$ cat src/rtl/keypad_pkg.sv
// Shared definitions for the 4x4 keypad front end: matrix geometry, key index
// type, (row, col) -> index mapping and the lowest-set-bit encoder for key_code.
package keypad_pkg;

    localparam int ROWS = 4;
    localparam int COLS = 4;

    typedef logic [3:0] key_idx_t;

    function automatic key_idx_t key_index(input logic [1:0] r, input logic [1:0] c);
        return {r, c};
    endfunction

    // Lowest index wins so simultaneous presses report a deterministic code.
    function automatic key_idx_t lowest_set(input logic [15:0] v);
        key_idx_t idx;
        idx = 4'd0;
        for (int i = 15; i >= 0; i--) begin
            if (v[i]) begin
                idx = 4'(i);
            end
        end
        return idx;
    endfunction

endpackage

$ cat src/rtl/keypad_scan_key_debounce.sv
// Single-key debouncer: saturating change counter plus level register, advanced
// only on the key's row sample. rise_o is combinational and is registered by the top.
module key_debounce
    import keypad_pkg::*;
#(
    parameter int DEBOUNCE_SCANS = 4
) (
    input  logic clk_i,
    input  logic rst_ni,
    input  logic sample_en_i,
    input  logic raw_i,
    output logic level_o,
    output logic rise_o
);

    localparam int CW = $clog2(DEBOUNCE_SCANS + 1);
    localparam logic [CW-1:0] CNT_LAST = CW'(DEBOUNCE_SCANS - 1);

    logic [CW-1:0] cnt_q, cnt_d;
    logic          level_q, level_d;

    // Next-state: clear on agreement, count on disagreement, flip on the Nth miss.
    always_comb begin
        cnt_d   = cnt_q;
        level_d = level_q;
        rise_o  = 1'b0;
        if (sample_en_i) begin
            if (raw_i == level_q) begin
                cnt_d = {CW{1'b0}};
            end else if (cnt_q >= CNT_LAST) begin
                cnt_d   = {CW{1'b0}};
                level_d = ~level_q;
                rise_o  = ~level_q;
            end else begin
                cnt_d = cnt_q + CW'(1);
            end
        end else begin
            cnt_d = cnt_q;
        end
    end

    // State registers.
    always_ff @(posedge clk_i or negedge rst_ni) begin
        if (!rst_ni) begin
            cnt_q   <= {CW{1'b0}};
            level_q <= 1'b0;
        end else begin
            cnt_q   <= cnt_d;
            level_q <= level_d;
        end
    end

    assign level_o = level_q;

endmodule

$ cat src/rtl/keypad_scan.sv
// 4x4 matrix keypad scanner with per-key debounce and press events.
// Optional auto-repeat is built when KEYPAD_AUTOREPEAT_EN is defined.
module keypad_scan
    import keypad_pkg::*;
#(
    parameter int SCAN_DIV       = 50_000,
    parameter int DEBOUNCE_SCANS = 4,
    parameter int REPEAT_DELAY   = 50,
    parameter int REPEAT_RATE    = 10
) (
    input  logic        clkin,
    input  logic        reset_n,
    input  logic [3:0]  col,
    output logic [3:0]  row,
    output logic [15:0] key_level,
    output logic [15:0] key_press,
    output logic        key_valid,
    output logic [3:0]  key_code
);

    if (SCAN_DIV < 4 || DEBOUNCE_SCANS < 1 || REPEAT_RATE < 1 || REPEAT_RATE > REPEAT_DELAY) begin : g_bad_param
        $error("keypad_scan: illegal parameter set");
    end

    localparam int DW = $clog2(SCAN_DIV);

    logic [DW-1:0] dwell_q, dwell_d;
    logic [1:0]    row_idx_q, row_idx_d;
    logic [3:0]    row_q, row_d;
    logic [3:0]    col_meta_q, col_sync_q;
    logic          sample_s;
    logic [15:0]   level_s, rise_s, rep_s, press_d;
    logic [15:0]   key_press_q;
    logic          key_valid_q;
    key_idx_t      key_code_q;

    assign sample_s = (dwell_q == DW'(SCAN_DIV - 1));

    // Row dwell counter and one-hot-low row rotation.
    always_comb begin
        dwell_d   = dwell_q;
        row_idx_d = row_idx_q;
        row_d     = row_q;
        if (sample_s) begin
            dwell_d   = {DW{1'b0}};
            row_idx_d = row_idx_q + 2'd1;
            row_d     = {row_q[2:0], row_q[3]};
        end else begin
            dwell_d = dwell_q + DW'(1);
        end
    end

    // Scan registers plus 2-FF column synchroniser (idle columns read high).
    always_ff @(posedge clkin or negedge reset_n) begin
        if (!reset_n) begin
            dwell_q    <= {DW{1'b0}};
            row_idx_q  <= 2'd0;
            row_q      <= 4'b1110;
            col_meta_q <= 4'hF;
            col_sync_q <= 4'hF;
        end else begin
            dwell_q    <= dwell_d;
            row_idx_q  <= row_idx_d;
            row_q      <= row_d;
            col_meta_q <= col;
            col_sync_q <= col_meta_q;
        end
    end

    for (genvar gr = 0; gr < ROWS; gr++) begin : g_row
        for (genvar gc = 0; gc < COLS; gc++) begin : g_col
            localparam int K = int'(key_index(2'(gr), 2'(gc)));
            logic en_s, raw_s;

            assign en_s  = sample_s && (row_idx_q == 2'(gr));
            assign raw_s = ~col_sync_q[gc];

            key_debounce #(.DEBOUNCE_SCANS(DEBOUNCE_SCANS)) u_deb (
                .clk_i       (clkin),
                .rst_ni      (reset_n),
                .sample_en_i (en_s),
                .raw_i       (raw_s),
                .level_o     (level_s[K]),
                .rise_o      (rise_s[K])
            );
`ifdef KEYPAD_AUTOREPEAT_EN
            localparam int RW = $clog2(REPEAT_DELAY + 1);
            logic [RW-1:0] rep_q, rep_d;
            logic          rep_hit_s;

            // A released-but-not-yet-debounced key (raw low) never repeats.
            assign rep_hit_s = en_s && level_s[K] && raw_s && (rep_q == RW'(REPEAT_DELAY - 1));

            // Held-frame counter; reloads so later repeats come every REPEAT_RATE frames.
            always_comb begin
                rep_d = rep_q;
                if (!level_s[K]) begin
                    rep_d = {RW{1'b0}};
                end else if (en_s) begin
                    if (rep_q == RW'(REPEAT_DELAY - 1)) begin
                        rep_d = RW'(REPEAT_DELAY - REPEAT_RATE);
                    end else begin
                        rep_d = rep_q + RW'(1);
                    end
                end else begin
                    rep_d = rep_q;
                end
            end

            // Repeat counter register.
            always_ff @(posedge clkin or negedge reset_n) begin
                if (!reset_n) begin
                    rep_q <= {RW{1'b0}};
                end else begin
                    rep_q <= rep_d;
                end
            end

            assign rep_s[K] = rep_hit_s;
`else
            assign rep_s[K] = 1'b0;
`endif
        end
    end

    assign press_d = rise_s | rep_s;

    // Registered event outputs.
    always_ff @(posedge clkin or negedge reset_n) begin
        if (!reset_n) begin
            key_press_q <= 16'h0000;
            key_valid_q <= 1'b0;
            key_code_q  <= 4'd0;
        end else begin
            key_press_q <= press_d;
            key_valid_q <= |press_d;
            key_code_q  <= lowest_set(press_d);
        end
    end

    assign row       = row_q;
    assign key_level = level_s;
    assign key_press = key_press_q;
    assign key_valid = key_valid_q;
    assign key_code  = key_code_q;

endmodule

$ cat config.mk
export PLATFORM = ihp-sg13g2
export DESIGN_NAME = keypad_scan
export DESIGN_NICKNAME = d
export VERILOG_FILES = /design/src/rtl/keypad_pkg.sv /design/src/rtl/keypad_scan_key_debounce.sv /design/src/rtl/keypad_scan.sv
export SDC_FILE = /design/constraint.sdc
export NUM_CORES = 1
export LEC_CHECK = 0
export BUFFER_PORTS_ARGS = -buffer_cell sg13g2_buf_2
export CAP_MARGIN = 5
export CORE_MARGIN = 25
export CORE_UTILIZATION = 40
export DETAILED_ROUTE_END_ITERATION = 10
export PLACE_DENSITY_LB_ADDON = 0.12
export SLEW_MARGIN = 0
export SYNTH_ARGS = -nofsm -noshare
export SYNTH_HDL_FRONTEND = slang
export SYNTH_HIERARCHICAL = 1
export SYNTH_SLANG_ARGS = --single-unit
$ cat constraint.sdc
create_clock -name clkin -period 3.6 [get_ports clkin]
set_clock_uncertainty 0.15 [all_clocks]
set_input_delay 0.36 -clock clkin [delete_from_list [all_inputs] [get_ports clkin]]
set_output_delay 0.36 -clock clkin [all_outputs]
set_load 0.1 [all_outputs]
## Word level (Yosys, flattened, before mapping)

Cells that the tools add are included.

| storage, ports and cells | value |
|---|---|
| register bits | 115 |

| operators by class | value |
|---|---|
| add/sub/neg operators | 18 |
| $lt $le $gt $ge | 16 |
| eq/ne operators | 20 |
| muxes and demuxes | 97 |
| bitwise gates (word level) | 36 |
| reduce and logical (&&, ||, !) cells | 22 |

Operator list:

| operator | number |
|---|---|
| $mux 3 | 32 |
| $mux 4 | 16 |
| $add 3x1->3 const B | 16 |
| $ge 3x2->1 const B | 16 |
| $mux 1 | 48 |
| $reduce_and 3->1 | 16 |
| $not 1->1 | 36 |
| $add 16x1->16 const B | 1 |
| $eq 1x1->1 | 16 |
| $eq 16x16->1 const B | 1 |
| $mux 16 | 1 |
| $reduce_or 16->1 | 1 |
| $eq 2x2->1 const B | 2 |
| $logic_and 1x1->1 | 4 |
| $add 2x1->2 const B | 1 |
| $eq 2x1->1 const B | 1 |
| $logic_not 2->1 | 1 |

## Depth between registers and ports, before layout

Gate-level depths: netlist of run 1.

| depth | value |
|---|---|
| depth after elaboration | 20 |
| gate-level depth with buffers | 10 |
| depth with buffers taken out | 10 |

## Modules after synthesis

The synthesis of run 1 kept the hierarchy.

By module, submodules not included:

| module | instances | cells an instance | area each (µm²) | seq. area each (µm²) |
|---|---|---|---|---|
| key_debounce | 16 | 14 | 263.1 | 147.0 |
| keypad_scan | 1 | 161 | 3619.7 | 2498.4 |

## Least setup slack after synthesis of run 1

OpenSTA, ideal clock, no wires.

| path | value |
|---|---|
| kind | flip-flop to flip-flop |
| start | reg dwell_q[8] |
| end | reg key_code_q[0], in the netlist key_code[0] |
| setup time | 119 ps |
| arrival | 2138 ps |
| required time | 3331 ps |
| path slack | 1193 ps |
| stages on the path, launching flop included | 11 |
| period minus slack after synthesis | 2407 ps |
| cells stage by stage | dfrbpq_1 nand2_1 nor4_2 nand3_1 nor3_1 nand3_1 nor3_1 nor3_1 nand3_1 o21ai_1 or2_1 |

| on the way | value |
|---|---|
| elaborated cells between the ends (all ways) | 37 |
| those cells by class | 1 x eq/ne; 32 x mux; 4 x reduce/logical |

RTL lines:

| item | RTL line | text |
|---|---|---|
| from (decl) | keypad_scan.sv:27 | `logic [DW-1:0] dwell_q, dwell_d;` |
| from (signal assigned) | keypad_scan.sv:56 | `dwell_q <= {DW{1'b0}};` |
| from (signal assigned) | keypad_scan.sv:62 | `dwell_q <= dwell_d;` |
| $eq 16x16->1 | keypad_scan.sv:37 | `assign sample_s = (dwell_q == DW'(SCAN_DIV - 1));` |
| $logic_and 1x1->1 | keypad_scan.sv:75 | `assign en_s = sample_s && (row_idx_q == 2'(gr));` |
| named net g_row[0].g_col[0].en_s | keypad_scan.sv:73 | `logic en_s, raw_s;` |
| $mux 1 | keypad_scan_key_debounce.sv:27 | `if (sample_en_i) begin` |
| named net press_d[0] | keypad_scan.sv:32 | `logic [15:0] level_s, rise_s, rep_s, press_d;` |
| $mux 4 | keypad_pkg.sv:19 | `if (v[i]) begin` |
| to (signal assigned) | keypad_scan.sv:137 | `key_code_q <= lowest_set(press_d);` |
| to (decl) | keypad_scan.sv:35 | `key_idx_t key_code_q;` |

The timed path passes the listed nets, and every way through them passes these cells.
A chain may end at the register's enable or synchronous reset.

## Worst setup path in the final report of run 1

| path | value |
|---|---|
| start | reg dwell_q[8] |
| end | reg key_code_q[0], in the netlist key_code[0] |

| on the way | value |
|---|---|
| elaborated cells between the ends (all ways) | 37 |
| those cells by class | 1 x eq/ne; 32 x mux; 4 x reduce/logical |

RTL lines:

| item | RTL line |
|---|---|
| $eq 16x16->1 | keypad_scan.sv:37 |
| $logic_and 1x1->1 | keypad_scan.sv:75 |
| named net g_row[0].g_col[0].en_s | keypad_scan.sv:73 |
| $mux 1 | keypad_scan_key_debounce.sv:27 |
| named net press_d[1] | keypad_scan.sv:32 |
| $mux 4 (2 in series) | keypad_pkg.sv:19 |

The timed path passes the listed nets, and every way through them passes these cells.

==> run metrics, run 1 <==
largest net degree at the start of global routing 17; Layout Area Growth over Synthesis 18.66%; antenna violations before repair 0; post-synth top area share 61.95%; Avg Cell Area, Syn 20.34 sq um; P per Cell Area 271.5 nW/um^2; GRT overflow 0; clk buf depth 2; worst hold path class input pin to flip-flop; vias in the first global route 3,175; Total GRT Usage 5.070%; CTS tree built; drt drc 0; mux cell area share after synthesis 4.635%; Min Clock Period, post-route 2.388 ns; clk slew on worst S/H paths 0.03 ns; diode count 0; synthesized flop and latch total 99; Slew @ Worst Pin 0.4818 ns; Compound-Gate Fraction of Synth Area 8.111%; # port buffers 46; row cnt 36; via count 3,020; routed wire length 12,780 microns; Synth area leaders dfrbpq_1 62%, xnor2_1 5.4%, mux2_1 4.6%; mapped cell area 7829 sq um; initial core utilization 41.33%; Yosys cell types 26; Yosys warning count 19; DR WL/cell 25.87 microns; Gate Count Post-Synth 385; final hold violations 0; max-fanout violation count 1; Pwr Total 2.522 mW; cts hold-fix bufs 0; Worst Hold Margin 0.02060 ns; clock buffer count from CTS 17; Die Y 189.9 microns; Max transition margin 80.78%; final period utilization 66.33%; CTS sink cnt 99; most frequent cells in the layout 99 x dfrbpq_1, 46 x buf_2, 45 x inv_1, 35 x buf_1, 33 x nand2b_1; antenna-violating nets left 0; status finished, violations left; fraction of synthesized cell area in xor and xnor cells 5.933%; simple logic cell fraction of the synthesized area 16.76%; main combinational cell family by area after synthesis simple AND/OR/NAND/NOR gates; register area share after synthesis 61.95%; final core occ 49.04%; worst vdd ir 2.428 mV; maximum fanout along the worst path 8; CP endpoint kind flip-flop; WS Path Type flip-flop to flip-flop; # Post-CTS Setup Buffers 0; Via density 6.113; Clock Latency Late Sink 0.29 ns; CP Launch Type flip-flop; unrepaired setup endpoints after global routing no; fin nets 489; Syn Nets 391; TAP cells 0; final setup vio count 0; crit path DAT 2.42 ns; Horiz. Die Dim 189.9 microns; Slew Viols, Final 0; most common flop cell mapped by yosys dfrbpq_1; achievable frequency 418.8 MHz; Core ar. 18,940 sq um; reported leakage power 663.2 nW; fraction of layout instances using a drive strength above 1 13.56%; root buffer cell buf_8; worst endpoint required time 3.63 ns; die area 36,060 sq um; first-pass GRT wire length 20,710 microns; most common cell after layout, fill and taps aside dfrbpq_1; RePlAce Congestion 0.5048; violated checks fanout limit; TNS Setup 0 ns; initial drt markers 108; drt first pass iters 4; post-CTS sizing 0; io pins 47; max-cap violations 0; Synth area leader dfrbpq_1; HPWL Detailed 9629 microns; H-tree depth 4
synth_stat cells, drive strengths merged, types with 3 or more instances:
cell	instances
dfrbpq	99
nand2b	33
inv	32
xnor2	29
nor3	24
nand3	22
o21ai	22
a21oi	21
mux2	20
and2	17
a221oi	16
nor2	11
nand2	9
or2	8
nor4	5
nand4	4
nor2b	3
xor2	3
final cells by class:
cell class	instances	area [sq um]
clock inverters	13	70.76
multi-input cells	252	2774
inverters	32	174.2
repair buffers	81	671.3
flip-flops and latches	99	4850
fillers	1042	9653
clock buffers	17	749.3
final timing paths:
kind | from | end | slack, ns | depth (start not counted)
worst max-delay path | dwell_q[8] | key_code[0] | 1.21 | 10
worst min-delay path | col[3] | col_meta_q[3] | 0.02 | 2
worst max register to register | dwell_q[8] | key_code[0] | 1.21 | 10
worst min register to register | col_meta_q[1] | col_sync_q[1] | 0.04 | 0
max in group asynchronous | reset_n | key_press[9] | 2.11 | 5
min in group asynchronous | reset_n | dwell_q[14] | 0.18 | 1
per-stage QoR:
stage / setup slack, ns / cells / cell area (sq um)
after floorplan: 1.193 / 385 / 7829
after global placement: 1.236 / 464 / 8470
after detailed placement: 1.241 / 464 / 8470
after CTS: 1.229 / 494 / 9290
after global routing: 0.9187 / 494 / 9290
final: 1.212 / 494 / 9290
registers in the layout (all words and copies together), names as in the netlist, 2 cells and up:
name / flops
col_meta_q: 4
col_sync_q: 4
dwell_q: 16
row_idx_q: 2
row: 4
key_press: 16
g_row.g_col.u_deb/cnt_q: 32
g_row.g_col.u_deb/level_o: 16
key_code: 4
layer usage:
layer,GRT usage (%),wire length (microns)
Metal5,0,0
Metal4,0,122
Metal3,8.279,5652
Metal2,12.44,7007
logic make-up (layout without fill, tap and decap cells):
| logic type | Yosys count | count (layout) |
|---|---|---|
| compound gates | 60 | 60 |
| xor+xnor | 32 | 32 |
| buf+inv | 34 | 143 |
| flops | 99 | 99 |
| mux | 20 | 20 |
| simple gates | 140 | 140 |
worst max-delay path, stage by stage (launching register included):
cell	delay, ns
dfrbpq_1	0.21
nand2_1	0.12
nor4_2	0.21
nand3_1	0.19
nor3_1	0.43
buf_1	0.26
nand3_1	0.15
nor3_1	0.26
a21oi_1	0.09
o21ai_1	0.12
or2_1	0.09
report_power, final:
part           total [mW]  internal (mW)  switching (mW)
clock network        1.00          0.675           0.326
logic              0.0316        0.00838          0.0231
registers            1.49           1.48         0.00339
total                2.52           2.17           0.353
Note: power is estimated with default switching activity, not from simulation.
==> inputs of run 2 (changes only) <==
--- a/config.mk
+++ b/config.mk
@@ -5,6 +5,7 @@
 export SDC_FILE = /design/constraint.sdc
 export NUM_CORES = 1
 export LEC_CHECK = 0
+export ABC_AREA = 1
 export BUFFER_PORTS_ARGS = -buffer_cell sg13g2_buf_2
 export CAP_MARGIN = 5
 export CORE_MARGIN = 25
==> constraint.sdc (replaced) <==
create_clock -name clkin -period 2.29 [get_ports clkin]
set_clock_uncertainty 0.15 [all_clocks]
set_input_delay 0.229 -clock clkin [delete_from_list [all_inputs] [get_ports clkin]]
set_output_delay 0.229 -clock clkin [all_outputs]
set_load 0.1 [all_outputs]
==> run 2 against run 1 <==
Net effect:
- global-route usage rose by 0.17 points
- critical endpoint is now key_code[1]
- the flow still finishes with violations (fanout limit)
- highest routed layer unchanged
- sequential share of layout area is 3.1 points lower
- non-clock buffer count is 24 higher
- final cell count up 29%
==> run metrics, run 2 <==
clock buffer count from CTS 17; fin nets 633; final core occ 49.66%; CP Launch Type flip-flop; Horiz. Die Dim 192.6 microns; antenna-violating nets left 0; post-CTS sizing 0; synthesized flop and latch total 99; die area 37,110 sq um; most common cell after layout, fill and taps aside nand2_1; max-fanout violation count 1; register area share after synthesis 59.60%; Max transition margin 89.24%; Via density 5.467; drt first pass iters 4; Slew Viols, Final 0; most common flop cell mapped by yosys dfrbpq_1; filler cell count 1,168; P per Cell Area 403.6 nW/um^2; clk slew on worst S/H paths 0.03 ns; clk buf depth 2; mapped cell area 8138 sq um; Min Clock Period, post-route 2.112 ns; Avg Cell Area, Syn 16.11 sq um; Total GRT Usage 5.242%; maximum fanout along the worst path 7; worst setup margin 0.1780 ns; Gate Count Post-Synth 505; Yosys cell types 21; initial core utilization 40.95%; GRT overflow 0; Clock Latency Late Sink 0.29 ns; drt drc 0; Top reg by flops g_row.g_col.u_deb/cnt_q; Sequential Area 4850 sq um; crit path DAT 2.13 ns; status finished, violations left; first-pass GRT wire length 22,130 microns; CP endpoint kind flip-flop; Synth area leader dfrbpq_1; fraction of layout instances using a drive strength above 1 11.76%; placed insts 598; Slew @ Worst Pin 0.2698 ns; violated checks fanout limit; CTS tree built; antenna violations before repair 0; initial drt markers 176; dpl ws 0.06184 ns; CTS sink cnt 99; Final Non-Filler Cells 638; Die Y 192.6 microns; reported leakage power 673.8 nW; row cnt 37; max-cap violations 0; # port buffers 46; achievable frequency 473.5 MHz; area of the multi-input gates 2914 sq um; most frequent cells in the layout 134 x nand2_1, 99 x dfrbpq_1, 82 x inv_1, 61 x nor2_1, 51 x buf_1; routed wl Metal3 6193 microns; WS Path Type flip-flop to flip-flop; root buffer cell buf_8; count leader, synth nand2_1; Core ar. 19,870 sq um; H-tree depth 4; via count 3,488; routed length on Metal2 7782 microns; max FFs per register 32; DR WL/cell 22.05 microns; Layout Area Growth over Synthesis 21.27%; TAP cells 0; HPWL Detailed 10,720 microns; vias in the first global route 3,555; final period utilization 92.23%; final hold violations 0; worst endpoint required time 2.30 ns; most frequent cells after synthesis 134 x nand2_1, 99 x dfrbpq_1, 69 x inv_1; Yosys warning count 19; post-synth top area share 59.60%; final setup vio count 0; worst hold path class input pin to asynchronous set/reset pin; Synth area leaders dfrbpq_1 60%, nand2_1 12%, nor2_1 5.5%; RePlAce Congestion 0.4733; TNS Setup 0 ns; routed wire length 14,070 microns; Syn Nets 511; diode count 0; largest net degree at the start of global routing 17; Metal4 WL 94 microns; io pins 47; worst vdd ir 12.47 mV
-- run 2: cell types whose count changed in the layout (fill, tap and decap cells not counted), sizes merged, moves of 16 or more --
cell,previous run,this run
nand2,9,135
mux2,20,0
and2,17,1
a221oi,16,0
nor2b,3,20
buf,98,118
a21oi,21,4
nor2,11,62
inv,45,82
-- run 2: critical path: stages (launching register included) --
cell	delay, ns
dfrbpq_1	0.21
nand2_2	0.09
nor3_2	0.11
nand4_1	0.15
buf_4	0.13
inv_1	0.06
nand2_1	0.08
nor2_2	0.15
nand3_1	0.14
nor2_1	0.11
buf_1	0.12
nor2_1	0.07
o21ai_1	0.09
nand3_1	0.10
nand3_1	0.06
nand3_1	0.08
a21oi_1	0.09
-- run 2: cell type report --
type,count,share of cell area (%)
clock buffer,17,7.593
clock inverter,13,0.7170
inverter,69,3.806
multi-input combinational,335,29.53
sequential,99,49.15
timing repair buffer,105,9.211
-- run 2: path summary, 6_finish.rpt --
kind	from	slack [ns]	depth (start not counted)	to
setup / recovery	dwell_q[0]	0.18	16	key_code[1]
max in group asynchronous	reset_n	1.41	4	g_row[3].g_col[2].u_deb/cnt_q[1]
setup reg to reg	dwell_q[0]	0.18	16	key_code[1]
min in group clkin	col_meta_q[2]	0.04	0	col_sync_q[2]
hold / removal	reset_n	0.04	1	g_row[1].g_col[3].u_deb/level_o
hold reg to reg	col_meta_q[2]	0.04	0	col_sync_q[2]
-- run 2: cells by family after synthesis --
group                  synth area share (%)
buffers and inverters                 4.816
AND/OR/NAND/NOR                       29.86
AO/OA/AOI/OAI                         1.449
flip-flops                            59.60
XOR/XNOR                              4.281
-- run 2: per-layer routing --
| layer | global-route usage [%] | up-vias | part of all wire [%] |
|---|---|---|---|
| Metal1 | - | 1921 | - |
| Metal2 | 12.91 | 1544 | 55 |
| Metal3 | 8.522 | 23 | 44 |
| Metal4 | 0 | 0 | 0.67 |
| Metal5 | 0 | - | 0 |
-- run 2: per-stage QoR --
step,power (mW),area (sq um),hold slack [ns]
floorplan,2.375,8172,0.03358
global placement,2.413,8916,0.03495
global route,4.084,9869,0.03801
CTS,4.013,9801,0.04061
detailed placement,2.414,8916,0.03631
finish,3.983,9869,0.03685
-- run 2: where the power goes --
group          total [mW]  switching (mW)  internal, mW
Combinational      0.0548          0.0346        0.0201
Clock                1.59           0.526          1.06
Sequential           2.34         0.00578          2.33
-- run 2: repair_timing --
item	CTS	global route
hold buffers	4	0
endpoints found under the hold margin	4	0
setup buffers	0	6
endpoints found under the setup margin	0	5
==> inputs of run 3 (changes only) <==
--- a/config.mk
+++ b/config.mk
@@ -8,7 +8,7 @@
 export ABC_AREA = 1
 export BUFFER_PORTS_ARGS = -buffer_cell sg13g2_buf_2
 export CAP_MARGIN = 5
-export CORE_MARGIN = 25
+export CORE_MARGIN = 24
 export CORE_UTILIZATION = 40
 export DETAILED_ROUTE_END_ITERATION = 10
 export PLACE_DENSITY_LB_ADDON = 0.12
==> constraint.sdc (replaced) <==
create_clock -name clkin -period 2.6 [get_ports clkin]
set_clock_uncertainty 0.15 [all_clocks]
set_input_delay 0.26 -clock clkin [delete_from_list [all_inputs] [get_ports clkin]]
set_output_delay 0.26 -clock clkin [all_outputs]
set_load 0.1 [all_outputs]
==> run 3 against run 2 <==
Net effect:
- the run still ends with fanout limit unresolved
- non-clock buffer count is 17 lower
- critical path depth rose by 4
- core utilization decreased by 0.84 points
- hold slack better by 0.0059 ns
- cell area decreased by 1.4%
- clock-buffer cell count unchanged
- power is 12% lower
- final cell count fell by 2.7%
- flip-flop and latch count did not move
- global-route usage barely moved
- die area is 2.1% lower
- critical endpoint is now key_code[0]
- highest routed layer is now Metal5
==> run metrics, run 3 (synthesis gave the netlist of run 2 again) <==
drt drc 0; CTS tree built; final setup vio count 0; worst vdd ir 4.890 mV; Via density 5.512; # port buffers 46; TAP cells 0; initial drt markers 111; crit-path cells inv_1 -> nor4_1 -> nand4_1 -> buf_1 -> inv_1 -> nand2_1 -> nor2_1 -> buf_2 -> nand3_1 -> nor2_1 -> inv_1 -> nand2_1 -> nand2_1 -> nand2_1 -> nand2_1 -> nand2_1 -> nand2_1 -> nand2_1 -> nand2_1 -> a21oi_1; drt first pass iters 4; via count 3,423; DR WL/cell 21.65 microns; most frequent cells in the layout 134 x nand2_1, 99 x dfrbpq_1, 82 x inv_1, 62 x nor2_1, 48 x buf_2; initial core utilization 40.81%; maximum fanout along the worst path 8; routed length on Metal2 7744 microns; Pwr Total 3.504 mW; Worst Hold Margin 0.04277 ns; clk slew on worst S/H paths 0.03 ns; max-fanout violation count 1; Min Clock Period, post-route 2.248 ns; final hold violations 0; reported leakage power 686.2 nW; clk buf depth 2; clock buffer count from CTS 17; Core ar. 19,940 sq um; Slew @ Worst Pin 0.2547 ns; final period utilization 86.47%; Top reg by flops g_row.g_col.u_deb/cnt_q; P per Cell Area 359.9 nW/um^2; Max transition margin 89.84%; achievable frequency 444.8 MHz; Max stage delay cell, worst path dfrbpq_1; Total GRT Usage 5.207%; antenna-violating nets left 0; filler cell count 1,178; Layout Area Growth over Synthesis 19.62%; fin nets 616; row cnt 37; first-pass GRT wire length 21,920 microns; hold_sp col_meta_q[2]; Metal4 WL 80 microns; root buffer cell buf_8; worst setup margin 0.3518 ns; unrepaired setup endpoints after global routing no; most common cell after layout, fill and taps aside nand2_1; crit path DAT 2.27 ns; status finished, violations left; RePlAce Congestion 0.4967; Horiz. Die Dim 190.6 microns; antenna violations before repair 0; max-cap violations 0; worst endpoint required time 2.62 ns; Slew Viols, Final 0; Sequential Area 4850 sq um; violated checks fanout limit; routed wire length 13,440 microns; TNS Setup 0 ns; CP endpoint kind flip-flop; Final Non-Filler Cells 621; io pins 47; placed insts 586; fraction of layout instances using a drive strength above 1 11.76%; dpl ws 0.2797 ns; worst reg2reg path startpoint dwell_q[14]; largest net degree at the start of global routing 17; slowest stage delay, CP 0.19 ns; CP Launch Type flip-flop; worst hold path class flip-flop to flip-flop; max FFs per register 32; H-tree depth 4; CTS sink cnt 99; Die Y 190.6 microns; Clock Latency Late Sink 0.29 ns; Crit path top cell by count nand2_1; HPWL Detailed 10,450 microns; area of the multi-input gates 2903 sq um; Setup crit start dwell_q[14]; diode count 0; die area 36,340 sq um; GRT overflow 0; routed wl Metal3 5615 microns; vias in the first global route 3,512; WS Path Type flip-flop to flip-flop
## run 3: final timing paths
| kind | endpoint | slack (ns) | depth (start not counted) |
|---|---|---|---|
| hold reg to reg | col_sync_q[2] | 0.04 | 0 |
| hold / removal | col_sync_q[2] | 0.04 | 0 |
| max in group asynchronous | row[2] | 1.53 | 4 |
| setup reg to reg | key_code[0] | 0.35 | 20 |
| setup / recovery | key_code[0] | 0.35 | 20 |
| min in group asynchronous | g_row[1].g_col[1].u_deb/cnt_q[0] | 0.16 | 2 |
## run 3: critical path: cells and delay by family (launching register included)
kind	cells	cell delay, ns
AO/OA/AOI/OAI	1	0.06
AND/OR/NAND/NOR	14	1.15
buffers and inverters	5	0.59
flip-flops	1	0.19
## run 3: timing repair
item / CTS / global route
hold buffers: 4 / 0
endpoints found under the hold margin: 4 / 0
endpoints found under the setup margin: 0 / 1
resized for setup: 0 / 1
setup buffers: 0 / 1
## run 3: where the power goes
group | internal (mW) | switching, mW
registers | 2.06 | 0.00453
logic | 0.0176 | 0.0298
clock network | 0.935 | 0.460
## run 3: final cells by class
type | instances | area share, %
clock buffers | 17 | 7.698
clock inverters | 13 | 0.7269
inverters | 69 | 3.858
multi-input cells | 335 | 29.82
flip-flops and latches | 99 | 49.82
repair buffers | 88 | 8.071
## run 3: routing by layer
metal | vias up | global-route usage, % | part of all wire [%]
Metal1 | 1887 | - | -
Metal2 | 1512 | 13.41 | 58
Metal3 | 22 | 8.005 | 42
Metal4 | 2 | 0.02462 | 0.60
Metal5 | - | 0 | 0.015
## run 3: metrics by stage
step	utilization, %	area (sq um)
2_1_floorplan	-	8145
3_3_place_gp	44.25	8823
3_5_place_dp	44.25	8823
4_1_cts	48.69	9709
5_1_grt	48.82	9734
6_report	48.82	9734
